===== config.mk =====
export PLATFORM = ihp-sg13g2
export DESIGN_NAME = decode_stage
export DESIGN_NICKNAME = d
export VERILOG_FILES = /design/src/rtl/decode_stage.sv
export SDC_FILE = /design/constraint.sdc
export NUM_CORES = 1
export LEC_CHECK = 0
export BUFFER_PORTS_ARGS = -buffer_cell sg13g2_buf_2
export CAP_MARGIN = 0
export CORE_AREA = 18 18 105 108
export DETAILED_ROUTE_END_ITERATION = 7
export DIE_AREA = 0 0 123 126
export PLACE_DENSITY_LB_ADDON = 0.3
export SKIP_LAST_GASP = 1
export SLEW_MARGIN = 40
export SYNTH_ARGS = -nofsm -noshare
export SYNTH_HDL_FRONTEND = slang
export SYNTH_SLANG_ARGS = --single-unit

===== constraint.sdc =====
create_clock -name clk -period 1.1 [get_ports clk]
set_input_delay 0.11 -clock clk [delete_from_list [all_inputs] [get_ports clk]]
set_output_delay 0.11 -clock clk [all_outputs]
set_load 0.05 [all_outputs]

===== src/rtl/decode_stage.sv =====
// Single-entry decode stage: splits a 32-bit instruction into ALU op, register
// addresses and an extended immediate, held in a valid/ready output register.
module decode_stage #(
  parameter int XLEN       = 32,
  parameter bit IMM_SIGNED = 1'b1,
  parameter int CNT_W      = 8
) (
  input  logic             clk,
  input  logic             rst,
  input  logic             in_valid,
  output logic             in_ready,
  input  logic [31:0]      in_instr,
  input  logic             flush,
  output logic             out_valid,
  input  logic             out_ready,
  output logic [2:0]       out_alu_op,
  output logic [4:0]       out_rs1,
  output logic [4:0]       out_rs2,
  output logic [4:0]       out_rd,
  output logic [XLEN-1:0]  out_imm,
  output logic             out_uses_rs2,
  output logic             out_illegal,
  output logic [CNT_W-1:0] illegal_count
);

  typedef enum logic {EMPTY, FULL} state_t;

  state_t           state;
  logic [6:0]       opcode;
  logic             accept;
  logic [XLEN-1:0]  immExt;
  logic [2:0]       decAluOp;
  logic [4:0]       decRs1;
  logic [4:0]       decRs2;
  logic [4:0]       decRd;
  logic [XLEN-1:0]  decImm;
  logic             decUsesRs2;
  logic             decIllegal;

  assign opcode    = in_instr[31:25];
  assign immExt    = IMM_SIGNED ? {{(XLEN-10){in_instr[9]}}, in_instr[9:0]}
                                : {{(XLEN-10){1'b0}}, in_instr[9:0]};
  assign out_valid = (state == FULL);
  assign in_ready  = !rst && !flush && (!out_valid || out_ready);
  assign accept    = in_valid && in_ready;

  // Fields not used by an opcode class decode to zero so downstream never sees stale bits.
  always_comb begin
    decAluOp   = 3'd0;
    decRs1     = 5'd0;
    decRs2     = 5'd0;
    decRd      = 5'd0;
    decImm     = '0;
    decUsesRs2 = 1'b0;
    decIllegal = 1'b0;
    case (opcode)
      7'd0, 7'd1: begin
        decAluOp = opcode[2:0];
      end
      7'd2, 7'd3, 7'd4, 7'd5: begin
        decAluOp   = opcode[2:0];
        decRs1     = in_instr[24:20];
        decRs2     = in_instr[19:15];
        decRd      = in_instr[14:10];
        decUsesRs2 = 1'b1;
      end
      7'd6, 7'd7: begin
        decAluOp = opcode[2:0];
        decRs1   = in_instr[24:20];
        decRd    = in_instr[14:10];
        decImm   = immExt;
      end
      default: begin
        decIllegal = 1'b1;
      end
    endcase
  end

  // Flush wins over the handshake and leaves the data fields untouched.
  always_ff @(posedge clk) begin
    if (rst) begin
      state         <= EMPTY;
      out_alu_op    <= 3'd0;
      out_rs1       <= 5'd0;
      out_rs2       <= 5'd0;
      out_rd        <= 5'd0;
      out_imm       <= '0;
      out_uses_rs2  <= 1'b0;
      out_illegal   <= 1'b0;
      illegal_count <= '0;
    end else if (flush) begin
      state <= EMPTY;
    end else if (accept) begin
      state        <= FULL;
      out_alu_op   <= decAluOp;
      out_rs1      <= decRs1;
      out_rs2      <= decRs2;
      out_rd       <= decRd;
      out_imm      <= decImm;
      out_uses_rs2 <= decUsesRs2;
      out_illegal  <= decIllegal;
      if (decIllegal && (illegal_count != {CNT_W{1'b1}})) begin
        illegal_count <= illegal_count + CNT_W'(1);
      end
    end else if (out_ready) begin
      state <= EMPTY;
    end
  end

endmodule


Word-level counts from Yosys, hierarchy flattened. Cells that the tools add are included.

$add $sub $neg: 1. Equality and inequality tests: 8. Multiplexer cells: 9. Bitwise operators: 1. Reductions and logical operators: 17.

Operators by type and width (number): 2-to-1 mux 32 bit (1); == test 7 x 3 -> 1 bit (second input constant) (4); 2-to-1 mux 5 bit (3); == test 7 x 2 -> 1 bit (second input constant) (2); adder 8 x 1 -> 8 bit (second input constant) (1); != test 8 bit (second input constant) (1); OR reduction 8 bit (1); == test 7 x 1 -> 1 bit (second input constant) (1); zero test 7 bit (1); OR reduction 6 bit (1); logical AND 1 bit (4); 2-to-1 mux 1 bit (4); OR reduction 2 bit (2); OR reduction 4 bit (1); zero test 1 bit (3); 2-to-1 mux 3 bit (1); AND reduction 3 bit (1); AND reduction 2 bit (1); nonzero test 2 bit (1); logical OR 1 bit (1); NOT 1 bit (1).

Bits in registers: 61. Input bits: 37. Word-level logic and storage cells: 45.

Depth between registers and ports, before layout. Gate-level depths: netlist of run 1.

Depth in word-level cells: 5. Gate-level depth with buffers: 7.

Worst setup path after synthesis of run 1. Ideal clock, no wire load.

Kind: register to register. From: register state (netlist: out_valid). To: register out_rs2[0]. Setup time: 128 ps. Data arrival time: 1050 ps. Slack: -79 ps. Stages on the path, launching flop included: 7. Clock period less this slack: 1179 ps. Path through: dfrbpq_1 -> nor2b_1 -> or3_1 -> buf_2 -> buf_2 -> nand3b_1 -> o21ai_1.

Cells in the longest elaborated chain, start to end: 5.

Ends and longest elaborated chain: start, declared (RTL line 28) `state_t state;`; start signal, assigned (RTL line 82) `state <= EMPTY;`; start signal, assigned (RTL line 92) `state <= EMPTY;`; start signal, assigned (RTL line 94) `state <= FULL;`; zero test 1 bit (RTL line 44) `assign in_ready = !rst && !flush && (!out_valid || out_ready);`; logical OR 1 bit (RTL line 44); logical AND 1 bit (RTL line 44); logical AND 1 bit (RTL line 45) `assign accept = in_valid && in_ready;`; AND reduction 2 bit (no source line); end signal, assigned (RTL line 97) `out_rs2 <= decRs2;`; end, declared (RTL line 18) `output logic [4:0] out_rs2,`.

No other way between the ends. A chain may end at the register's enable or synchronous reset.

Worst setup path in the final report of run 1.
From: register state (netlist: out_valid). To: register illegal_count[6].

Cells in the longest elaborated chain, start to end: 5.

Ends and longest elaborated chain: zero test 1 bit (RTL line 44); logical OR 1 bit (RTL line 44); logical AND 1 bit (RTL line 44); logical AND 1 bit (RTL line 45); AND reduction 3 bit (no source line); end signal, assigned (RTL line 103) `illegal_count <= illegal_count + CNT_W'(1);`; end, declared (RTL line 23) `output logic [CNT_W-1:0] illegal_count`.

No other way between the ends.

==> results of run 1 <==
cell type report:
cell class | count | share of cell area [%]
sequential | 39 | 39.39
clock inverter | 1 | 0.1121
timing repair buffer | 125 | 23.62
inverter | 10 | 1.121
clock buffer | 15 | 3.587
tie | 39 | 5.830
multi-input combinational | 133 | 26.35
worst paths after layout:
check,from,end,slack [ns],cells past startpoint
worst min register to register,out_rd[0],out_rd[0],0.29,2
worst max-delay path,out_valid,illegal_count[6],0.09,5
worst min-delay path,in_instr[24],out_rs1[4],0.06,3
worst max register to register,out_valid,illegal_count[6],0.09,5
flip-flops by register name (all words and copies together) (netlist names):
name	flops
out_rs1	5
out_valid	1
out_imm	10
out_rd	5
out_uses_rs2	1
out_illegal	1
out_rs2	5
out_alu_op	3
illegal_count	8
kinds of logic (layout without fill, tap and decap cells):
| family | count (synthesis) | in the layout | share of synthesized area, % |
|---|---|---|---|
| AND/OR/NAND/NOR | 92 | 92 | 24.28 |
| buffers and inverters | 46 | 151 | 9.702 |
| flip-flops | 39 | 39 | 54.06 |
| AO/OA/AOI/OAI | 37 | 37 | 9.805 |
| multiplexers | 3 | 3 | 1.540 |
| other | 1 | 39 | 0.2053 |
| XOR/XNOR | 1 | 1 | 0.4107 |
cell usage after synthesis:
master | count | area (um^2)
sg13g2_nor2_2 | 1 | 10.89
sg13g2_or2_1 | 1 | 9.072
sg13g2_a21oi_1 | 30 | 272.2
sg13g2_xor2_1 | 1 | 14.52
sg13g2_a221oi_1 | 2 | 29.03
sg13g2_buf_1 | 29 | 210.5
sg13g2_and2_1 | 3 | 27.22
sg13g2_nor4_2 | 1 | 21.77
sg13g2_nand4_1 | 4 | 43.55
sg13g2_or4_1 | 1 | 14.52
sg13g2_nor3_2 | 1 | 16.33
sg13g2_mux2_1 | 3 | 54.43
sg13g2_nor2b_1 | 3 | 27.22
sg13g2_or3_1 | 1 | 12.70
sg13g2_dfrbpq_1 | 39 | 1911
sg13g2_nand2_1 | 25 | 181.4
sg13g2_nand3b_1 | 6 | 76.20
sg13g2_nor4_1 | 1 | 10.89
sg13g2_tiehi | 1 | 7.258
sg13g2_nor3_1 | 4 | 36.29
sg13g2_and3_1 | 1 | 12.70
sg13g2_nand3_1 | 29 | 263.1
sg13g2_buf_8 | 1 | 23.59
sg13g2_o21ai_1 | 5 | 45.36
sg13g2_inv_1 | 10 | 54.43
sg13g2_nor2_1 | 7 | 50.80
sg13g2_and4_1 | 3 | 43.55
sg13g2_buf_2 | 6 | 54.43
placed cells by master, fill, tap and decap left out, drive strengths merged, types with 3 or more instances in the layout:
cell type,synthesis,layout
mux2,3,3
nand3,29,29
inv,10,11
nor2b,3,3
buf,36,140
o21ai,5,5
a21oi,30,30
tiehi,1,39
nand3b,6,6
nor3,5,5
and4,3,3
and2,3,3
nand4,4,4
nor2,8,8
nand2,25,25
dfrbpq,39,39
per-layer routing:
metal   part of all wire, %  vias to the layer above  track usage [%]  wire, um
Metal5                    0                        -                0         0
Metal4                 0.92                        0                0        76
Metal3                   42                       14            11.20      3521
Metal2                   57                      795            19.74      4706
Metal1                    -                     1002                -         -
power groups by stage:
| stage | Combinational (uW) | Clock, uW | Sequential (uW) |
|---|---|---|---|
| after floorplan | 69.8 | 0 | 1960 |
| after global placement | 156 | 0 | 1950 |
| after detailed placement | 158 | 0 | 1950 |
| after CTS | 158 | 724 | 1930 |
| after global routing | 178 | 792 | 1920 |
| final | 161 | 707 | 1930 |
worst max-delay path: stages, from the launching register on:
cell and delay (ns):
sg13g2_dfrbpq_2 0.19, sg13g2_nor2b_2 0.11, sg13g2_nor3_2 0.12, sg13g2_buf_1 0.19
sg13g2_nand3_1 0.11, sg13g2_a221oi_1 0.15
metrics by stage:
stage / setup TNS [ns] / hold slack, ns
floorplan: 0 / 0.2205
CTS: 0 / 0.04999
detailed placement: -0.0001495 / 0.2862
global route: 0 / 0.03733
global placement: 0 / 0.2820
finish: 0 / 0.05714
==> load_flow_metrics.sql, run 1 <==
INSERT INTO impl_metrics (metric_group, metric, value, unit) VALUES
('worst_setup_path', 'worst-endpoint-required', '1.19', 'ns'),
('finish', 'finish.utilization', '64.64', '%'),
('floorplan', 'start_util', '47.05', '%'),
('route', 'drtAntennaViolNets', '0', ''),
('finish', 'nFillCells', '399', ''),
('power', 'totalPowerFinal', '2794', 'uW'),
('clock_network', 'clk_latency', '0.23', 'ns'),
('power', 'p_leak', '0.1900', 'uW'),
('clock_network', 'clk_root_buffer_cell', 'sg13g2_buf_4', ''),
('timing', 'timing.max_slew.rel_slack', '89.81', '%'),
('outcome', 'status', 'completed', ''),
('floorplan', 'core.rowCount', '23', ''),
('worst_setup_path', 'timing.critical_path.to_type', 'register', ''),
('route', 'violation_count_after_the_first_detailed_route_iteration', '132', ''),
('synth', 'synth_sequential_area_ratio', '54.06', '%'),
('job', 'number_of_max_capacitance_violations_reported', '0', ''),
('placed_design', 'placed_cell_areas', '0.004670', 'mm^2'),
('clock_network', 'cts_tree', 'built', ''),
('grt', 'globalRoute.totalOverflow', '0', ''),
('power', 'internal-power', '2350', 'uW'),
('grt', 'antenna_violations_before_repair', '0', ''),
('worst_setup_path', 'critical_path_arrival', '1.10', 'ns'),
('finish', 'layout.nets', '394', ''),
('power', 'fraction_of_power_spent_switching_nets', '15.86', '%'),
('clock_network', 'cts_hold_buffers', '0', ''),
('timing', 'finalWorstPathRequiredPeriod', '1.008', 'ns'),
('grt', 'grt_first_pass_wirelength', '12620', 'um'),
('synth', 'syn-instance-count', '219', ''),
('placed_design', 'dp_hpwl', '6861', 'um'),
('finish', 'antenna_cells_inserted', '0', ''),
('synth', 'post_synth_instance_area', '0.003534', 'mm^2'),
('timing', 'layout_setup_ws', '0.09203', 'ns'),
('clock_network', 'clock_sink_count', '39', ''),
('power', 'clock_power_share', '25.3', '%'),
('clock_network', 'post-cts-setup-buffer-count', '0', ''),
('clock_network', 'cts_inserted_buffers', '9', ''),
('timing', 'fin_crit_sh', '91.63', '%'),
('placed_design', 'globalplace.congestion', '0.5315', ''),
('timing', 'max_fanout_violation_count', '0', ''),
('power', 'sequential_power_share', '69.0', '%'),
('route', 'dr.pass1.iters', '4', ''),
('finish', 'drive_above_1_share', '33.98', '%'),
('grt', 'grt_max_degree', '9', ''),
('min_path', 'min-delay-path-class', 'primary input to register', ''),
('power', 'power.share.combinational', '5.8', '%'),
('placed_design', 'port_buffers', '98', ''),
('floorplan', 'die_w', '123', 'um'),
('floorplan', 'fp.dieH', '126', 'um'),
('worst_setup_path', 'path_max_fanout', '8', ''),
('worst_setup_path', 'worst-setup-path-type', 'register to register', ''),
('grt', 'grt_use_total', '7.435', '%'),
('timing', 'finalSetupViolCount', '0', ''),
('placed_design', 'pre_cts_ws', '-0.0001495', 'ns'),
('route', 'drt_drc_violations_left', '0', ''),
('power', 'total_switching_power', '443.0', 'uW'),
('route', 'drt_wl_total', '8304', 'um'),
('power', 'vdd_drop_max', '8.154', 'mV'),
('finish', 'final_cell_count_no_fill', '362', ''),
('route', 'routed_via_density', '5.003', ''),
('timing', 'fin_skew', '0.003602', 'ns'),
('floorplan', 'number_of_ports_placed_on_the_die_boundary', '99', ''),
('timing', 'final_max_slew_viol_count', '0', ''),
('clock_network', 'htree_num_levels', '3', ''),
('synth', 'avgSynthCellArea', '16.14', 'um^2'),
('route', 'vias', '1811', ''),
('finish', 'final_area', '0.004855', 'mm^2'),
('synth', 'yosysUniqueCellTypes', '28', ''),
('grt', 'number_of_global_route_vias_before_repair', '1910', ''),
('timing', 'fmaxAchievable', '992.1', 'MHz'),
('finish', 'area.sequential', '0.001912', 'mm^2'),
('timing', 'setup_repair_after_global_routing_missed_its_margin', 'false', '');
Note: power is estimated with default switching activity, not from simulation.
==> run 2, diff against run 1 <==
- GPL_TIMING_DRIVEN: unset -> 0
==> run 2 against run 1 <==
Effect of this change: hold slack improved by 0.00076 ns; largest cell class unchanged; cell area increased by 8.0%; via count increased by 10%; clock skew about the same; sequential share of layout area decreased by 2.9 points; register-to-register slack got worse by 0.04 ns; fmax decreased by 3.8%; utilization increased by 5.2 points; routed wire length increased by 8.4%; highest routed layer is now Metal5; non-clock buffer count increased by 36.
==> load_flow_metrics.sql, run 2 (same netlist as run 1, synthesis figures left out) <==
INSERT INTO impl_metrics (metric_group, metric, value, unit) VALUES
('outcome', 'status', 'completed', ''),
('timing', 'finalSetupViolCount', '0', ''),
('power', 'fraction_of_power_spent_switching_nets', '15.47', '%'),
('timing', 'fin_skew', '0.003505', 'ns'),
('finish', 'antenna_cells_inserted', '0', ''),
('route', 'drt_wl_total', '9002', 'um'),
('finish', 'final_cell_count_no_fill', '392', ''),
('power', 'vdd_drop_max', '7.958', 'mV'),
('worst_setup_path', 'critical_path.startpoint_type', 'register', ''),
('grt', 'antenna_violations_before_repair', '0', ''),
('grt', 'grt_max_degree', '9', ''),
('placed_design', 'dp_hpwl', '7108', 'um'),
('floorplan', 'die_w', '123', 'um'),
('route', 'wl_metal3', '3698', 'um'),
('route', 'routed_via_density', '5.084', ''),
('power', 'clock_power_share', '22.4', '%'),
('route', 'vias', '1993', ''),
('finish', 'layout_top_registers', 'out_imm x10, illegal_count x8', ''),
('floorplan', 'fp.dieH', '126', 'um'),
('timing', 'final_max_slew_viol_count', '0', ''),
('timing', 'report.final.hold_viol_count', '0', ''),
('power', 'sequential_power_share', '70.3', '%'),
('route', 'drt_drc_violations_left', '0', ''),
('floorplan', 'core.rowCount', '23', ''),
('clock_network', 'clk_latency', '0.22', 'ns'),
('power', 'power.share.combinational', '7.2', '%'),
('placed_design', 'pre_cts_ws', '-0.2886', 'ns'),
('finish', 'largest_register_ff_count', '10', ''),
('floorplan', 'tapcell.inserted', '0', ''),
('grt', 'globalRoute.totalOverflow', '0', ''),
('worst_setup_path', 'timing.critical_path.to_type', 'register', ''),
('route', 'post_drt_wl_per_cell', '22.96', 'um'),
('finish', 'drive_above_1_share', '32.40', '%'),
('worst_setup_path', 'timing.reg2reg.worst_path_depth', '7', ''),
('clock_network', 'cts_inserted_buffers', '9', ''),
('clock_network', 'clkSlewWorstSetupHoldPaths', '0.04', 'ns'),
('clock_network', 'clock_sink_count', '39', ''),
('timing', 'layout_setup_ws', '0.05252', 'ns'),
('worst_setup_path', 'path_max_fanout', '7', ''),
('min_path', 'min_delay_path_depth', '3', ''),
('timing', 'finalWorstPathRequiredPeriod', '1.047', 'ns'),
('timing', 'fmaxAchievable', '954.7', 'MHz'),
('route', 'metal4WireLength', '199', 'um'),
('placed_design', 'port_buffers', '98', ''),
('route', 'drtAntennaViolNets', '0', ''),
('power', 'p_leak', '0.1724', 'uW'),
('route', 'routedLengthmetal2', '5100', 'um'),
('min_path', 'min-delay-path-class', 'primary input to register', ''),
('floorplan', 'core_region_area', '0.007512', 'mm^2'),
('clock_network', 'clk_root_buffer_cell', 'sg13g2_buf_4', ''),
('floorplan', 'start_util', '47.05', '%'),
('timing', 'max_fanout_violation_count', '0', ''),
('worst_setup_path', 'worst-setup-path-type', 'register to register', ''),
('power', 'pwr_density_cell', '522.8', 'mW/mm^2'),
('clock_network', 'cts_tree', 'built', ''),
('floorplan', 'design.die.area', '0.01550', 'mm^2'),
('clock_network', 'cts-root-to-sink-buffers', '2', ''),
('grt', 'grt_use_total', '7.736', '%'),
('placed_design', 'globalplace.congestion', '0.5322', ''),
('timing', 'setup_repair_after_global_routing_missed_its_margin', 'true', ''),
('finish', 'layout.nets', '430', ''),
('floorplan', 'number_of_ports_placed_on_the_die_boundary', '99', ''),
('finish', 'area_growth_syn_to_layout', '48.36', '%'),
('route', 'dr.pass1.iters', '4', ''),
('timing', 'fin_crit_sh', '95.23', '%'),
('clock_network', 'htree_num_levels', '3', ''),
('worst_setup_path', 'worst-endpoint-required', '1.19', 'ns'),
('grt', 'number_of_global_route_vias_before_repair', '1994', ''),
('worst_setup_path', 'critical_path_arrival', '1.14', 'ns'),
('grt', 'grt_first_pass_wirelength', '13180', 'um'),
('route', 'violation_count_after_the_first_detailed_route_iteration', '96', ''),
('power', 'total_switching_power', '424.2', 'uW'),
('job', 'number_of_max_capacitance_violations_reported', '0', ''),
('power', 'internal-power', '2317', 'uW'),
('timing', 'tightest_slew', '0.4708', 'ns'),
('finish', 'layout_commonest_cell', 'sg13g2_buf_2', ''),
('finish', 'highest_count_cells_in_the_layout_ignoring_fill_and_taps', 'sg13g2_buf_2, sg13g2_buf_1, sg13g2_tiehi', ''),
('placed_design', 'number_of_placed_instances_taps_included', '371', ''),
('timing', 'timing.max_slew.rel_slack', '81.22', '%'),
('finish', 'register_with_the_most_flip_flops', 'out_imm', '');
## run 2: changes by cell type in the layout (fill, tap and decap cells not counted), sizes merged
| cell | previous run | this run |
|---|---|---|
| buf | 140 | 170 |
## run 2: per-layer routing
layer   part of all wire [%]  track usage, %  vias up
Metal5                 0.044               0        -
Metal4                   2.2          0.1847        2
Metal3                    41           11.43       48
Metal2                    57           20.66      868
Metal1                     -               -     1075
## run 2: worst max-delay path, cell delays in order (launching register included)
cell	delay [ns]
sg13g2_dfrbpq_2	0.18
sg13g2_nor2b_2	0.10
sg13g2_nor3_2	0.19
sg13g2_buf_8	0.13
sg13g2_buf_16	0.07
sg13g2_buf_1	0.08
sg13g2_nand3_1	0.09
sg13g2_a21oi_1	0.08
## run 2: path summary, 6_finish.rpt
check                                   from         end  slack (ns)
worst max-delay path               out_valid   out_rd[2]        0.05
worst max register to register     out_valid   out_rd[2]        0.05
worst min register to register    out_imm[6]  out_imm[6]        0.29
worst min-delay path            in_instr[15]  out_rs2[0]        0.06
## run 2: power by group through the flow
stage / logic, uW / clock network [uW] / registers, uW
2_1_floorplan: 69.8 / 0 / 1960
3_3_place_gp: 153 / 0 / 1950
3_5_place_dp: 164 / 0 / 1950
4_1_cts: 173 / 631 / 1930
5_1_grt: 215 / 687 / 1930
6_report: 199 / 615 / 1930
## run 2: metrics by stage
stage                     cell area [um^2]  setup TNS (ns)  utilization, %  hold WS [ns]  power (uW)
after global placement                4705          -1.451           62.63        0.2817        2103
after detailed placement              4821          -6.373           64.18        0.2859        2115
after floorplan                       3816               0               -        0.2205        2033
final                                 5244               0           69.81       0.05790        2742
after global routing                  5244        -0.06047           69.81       0.04506        2828
after CTS                             5040               0           67.10       0.05003        2731
## run 2: what timing repair did
action / CTS / global route
setup buffers: 5 / 7
pin swaps: 2 / 5
hold buffers: 0 / 0
endpoints found under the setup margin: 31 / 30
gates resized for setup: 12 / 14
hold endpoints to repair: 0 / 0
## run 2: final cells by class
class	count	area [um^2]
Sequential cell	39	1912
Timing Repair Buffer	126	1270
Tie cell	39	283.0
Multi-Input combinational cell	133	1277
Clock buffer	9	130.6
Clock inverter	1	5.443
Inverter	10	54.43
Buffer	35	310.3
Fill cell	386	2268
==> run 3, diff against run 2 <==
- BUFFER_PORTS_ARGS: -buffer_cell sg13g2_buf_2 -> unset
- CORE_AREA: 18 18 105 108 -> 18 18 100 103
- DIE_AREA: 0 0 123 126 -> 0 0 118 121
- DONT_BUFFER_PORTS: unset -> 1
==> run 3 against run 2 <==
Effect of this change: the run now ends with setup timing unresolved; clock skew grew 0.0018 ns; die area shrank 7.9%; sequential cell count is the same; first-iteration DRC count shrank 54%; fmax shrank 9.2%; setup slack lost 0.11 ns; clock power grew 13%; via count shrank 13%; cell area shrank 5.5%.
==> load_flow_metrics.sql, run 3 (same netlist as run 1, synthesis figures left out) <==
INSERT INTO impl_metrics (metric_group, metric, value, unit) VALUES
('route', 'routed_via_density', '5.289', ''),
('worst_setup_path', 'critical_path_arrival', '1.24', 'ns'),
('floorplan', 'number_of_ports_placed_on_the_die_boundary', '99', ''),
('route', 'violation_count_after_the_first_detailed_route_iteration', '44', ''),
('grt', 'number_of_global_route_vias_before_repair', '1768', ''),
('timing', 'finalWorstPathRequiredPeriod', '1.153', 'ns'),
('timing', 'max_fanout_violation_count', '0', ''),
('timing', 'setup_repair_after_global_routing_missed_its_margin', 'true', ''),
('finish', 'nFillCells', '309', ''),
('floorplan', 'design.die.area', '0.01428', 'mm^2'),
('clock_network', 'cts_inserted_buffers', '9', ''),
('route', 'drt_drc_violations_left', '0', ''),
('worst_setup_path', 'critical_path.startpoint_type', 'register', ''),
('clock_network', 'clk_latency', '0.22', 'ns'),
('grt', 'globalRoute.totalOverflow', '0', ''),
('clock_network', 'cts-root-to-sink-buffers', '2', ''),
('route', 'dr.pass1.iters', '4', ''),
('worst_setup_path', 'cp_top_family', 'simple AND/OR/NAND/NOR gates', ''),
('power', 'p_leak', '0.1483', 'uW'),
('placed_design', 'globalplace.congestion', '0.5127', ''),
('placed_design', 'port_buffers', '0', ''),
('power', 'fraction_of_power_spent_switching_nets', '15.40', '%'),
('finish', 'register_with_the_most_flip_flops', 'out_imm', ''),
('timing', 'finalSetupViolCount', '20', ''),
('finish', 'area_growth_syn_to_layout', '40.14', '%'),
('finish', 'antenna_cells_inserted', '0', ''),
('power', 'power.share.combinational', '6.7', '%'),
('worst_setup_path', 'path_cells', 'nor2b_2 -> buf_2 -> nor4_2 -> buf_2 -> buf_2 -> nand3_1 -> a21oi_1', ''),
('outcome', 'status', 'finished, violations left', ''),
('power', 'pwr_density_cell', '570.7', 'mW/mm^2'),
('floorplan', 'start_util', '52.09', '%'),
('route', 'post_drt_wl_per_cell', '26.13', 'um'),
('timing', 'final_max_slew_viol_count', '0', ''),
('worst_setup_path', 'worst-endpoint-required', '1.19', 'ns'),
('power', 'total_switching_power', '435.3', 'uW'),
('worst_setup_path', 'critPathMostFrequentCell', 'sg13g2_buf_2', ''),
('timing', 'fin_skew', '0.005343', 'ns'),
('grt', 'grt_first_pass_wirelength', '12540', 'um'),
('timing', 'worst_hold_margin', '0.005464', 'ns'),
('clock_network', 'clock_sink_count', '39', ''),
('clock_network', 'clk_root_buffer_cell', 'sg13g2_buf_4', ''),
('floorplan', 'core.rowCount', '22', ''),
('power', 'sequential_power_share', '68.7', '%'),
('grt', 'grt_use_total', '8.143', '%'),
('route', 'vias', '1740', ''),
('finish', 'highest_count_cells_in_the_layout_ignoring_fill_and_taps', 'sg13g2_buf_1, sg13g2_tiehi, sg13g2_dfrbpq_1', ''),
('worst_setup_path', 'worstPathBufferInverterCount', '3', ''),
('power', 'clock_power_share', '24.6', '%'),
('worst_setup_path', 'timing.critical_path.to_type', 'register', ''),
('job', 'number_of_max_capacitance_violations_reported', '0', ''),
('timing', 'layout_setup_ws', '-0.05345', 'ns'),
('finish', 'drive_above_1_share', '17.33', '%'),
('placed_design', 'dp_hpwl', '6416', 'um'),
('clock_network', 'cts_tree', 'built', ''),
('worst_setup_path', 'path_max_fanout', '3', ''),
('timing', 'timing.max_slew.rel_slack', '84.07', '%'),
('floorplan', 'die_w', '118', 'um'),
('clock_network', 'htree_num_levels', '3', ''),
('clock_network', 'clkSlewWorstSetupHoldPaths', '0.04', 'ns'),
('finish', 'finish.utilization', '72.99', '%'),
('finish', 'layout_top_registers', 'out_imm x10, illegal_count x8', ''),
('route', 'drt_wl_total', '8597', 'um'),
('timing', 'report.final.hold_viol_count', '0', ''),
('power', 'internal-power', '2392', 'uW'),
('grt', 'grt_max_degree', '9', ''),
('finish', 'largest_register_ff_count', '10', ''),
('worst_setup_path', 'cp_slowest_stage_delay', '0.25', 'ns'),
('floorplan', 'tapcell.inserted', '0', ''),
('timing', 'fin_crit_sh', '104.9', '%'),
('finish', 'layout.nets', '361', ''),
('power', 'vdd_drop_max', '6.884', 'mV'),
('timing', 'tightest_slew', '0.3994', 'ns'),
('worst_setup_path', 'worst-setup-path-type', 'register to register', ''),
('outcome', 'failed_checks', 'setup timing', ''),
('floorplan', 'fp.dieH', '121', 'um'),
('grt', 'antenna_violations_before_repair', '0', ''),
('worst_setup_path', 'critical_path.slowest_cell', 'sg13g2_dfrbpq_2', ''),
('finish', 'layout_commonest_cell', 'sg13g2_buf_1', ''),
('min_path', 'min-delay-path-class', 'primary input to register', ''),
('timing', 'fmaxAchievable', '867.0', 'MHz'),
('floorplan', 'core_region_area', '0.006786', 'mm^2'),
('route', 'drtAntennaViolNets', '0', '');
==> run 3: cell types whose count changed in the layout (fill, tap and decap cells not counted), sizes merged <==
cell	before	now
buf	170	84
dlygate4sd3	0	23
==> run 3: layout make-up <==
class                      count  area (um^2)  share of cell area [%]
tie                           39        283.0                   5.714
clock buffer                  15        174.2                   3.516
buffer                        36        410.1                   8.278
inverter                      10        54.43                   1.099
timing repair buffer          56        789.3                   15.93
sequential                    39         1923                   38.83
multi-input combinational    133         1314                   26.52
clock inverter                 1        5.443                  0.1099
==> run 3: what timing repair did <==
item	4_1_cts	5_1_grt
hold endpoints to repair	18	5
endpoints found under the setup margin	56	53
gates resized for setup	32	30
pin swaps	29	19
hold buffers	18	5
setup buffers	12	5
==> run 3: power groups by stage <==
stage	Clock, uW	Combinational (uW)	Sequential (uW)
after global routing	782	206	1940
after CTS	717	160	1940
after detailed placement	0	95.0	1970
after global placement	0	86.1	1970
after floorplan	0	69.8	1960
final	695	190	1940
==> run 3: path summary, 6_finish.rpt <==
| path | from | to | slack [ns] | cells past startpoint |
|---|---|---|---|---|
| worst max register to register | out_valid | out_imm[1] | -0.05 | 7 |
| worst min register to register | illegal_count[0] | illegal_count[0] | 0.41 | 2 |
| worst min-delay path | in_instr[26] | out_alu_op[1] | 0.005 | 2 |
| worst max-delay path | out_valid | out_imm[1] | -0.05 | 7 |
==> run 3: worst reg2reg max path, stage delays in order, from the launching register on <==
cell and delay (ns):
sg13g2_dfrbpq_2 0.25, sg13g2_nor2b_2 0.12, sg13g2_buf_2 0.08, sg13g2_nor4_2 0.15, sg13g2_buf_2 0.14, sg13g2_buf_2 0.09, sg13g2_nand3_1 0.08, sg13g2_a21oi_1 0.10
==> run 3: per-layer routing <==
metal / routed length (um) / up-vias / track usage (%)
Metal4: 84 / 0 / 0
Metal3: 3553 / 16 / 12.17
Metal1: - / 935 / -
Metal2: 4959 / 789 / 21.79
Metal5: 0 / - / 0
==> run 3: per-stage QoR <==
stage / worst slack [ns] / TNS (ns) / instances / instance area [um^2] / power, uW
final: -0.05345 / -0.3141 / 329 / 4953 / 2827
after global routing: -0.1101 / -2.407 / 329 / 4953 / 2927
after detailed placement: -0.3459 / -5.733 / 274 / 3939 / 2060
after CTS: -0.06481 / -0.4099 / 320 / 4668 / 2817
after global placement: -0.08497 / -0.8769 / 257 / 3816 / 2051
after floorplan: 0.06454 / 0 / 257 / 3816 / 2033
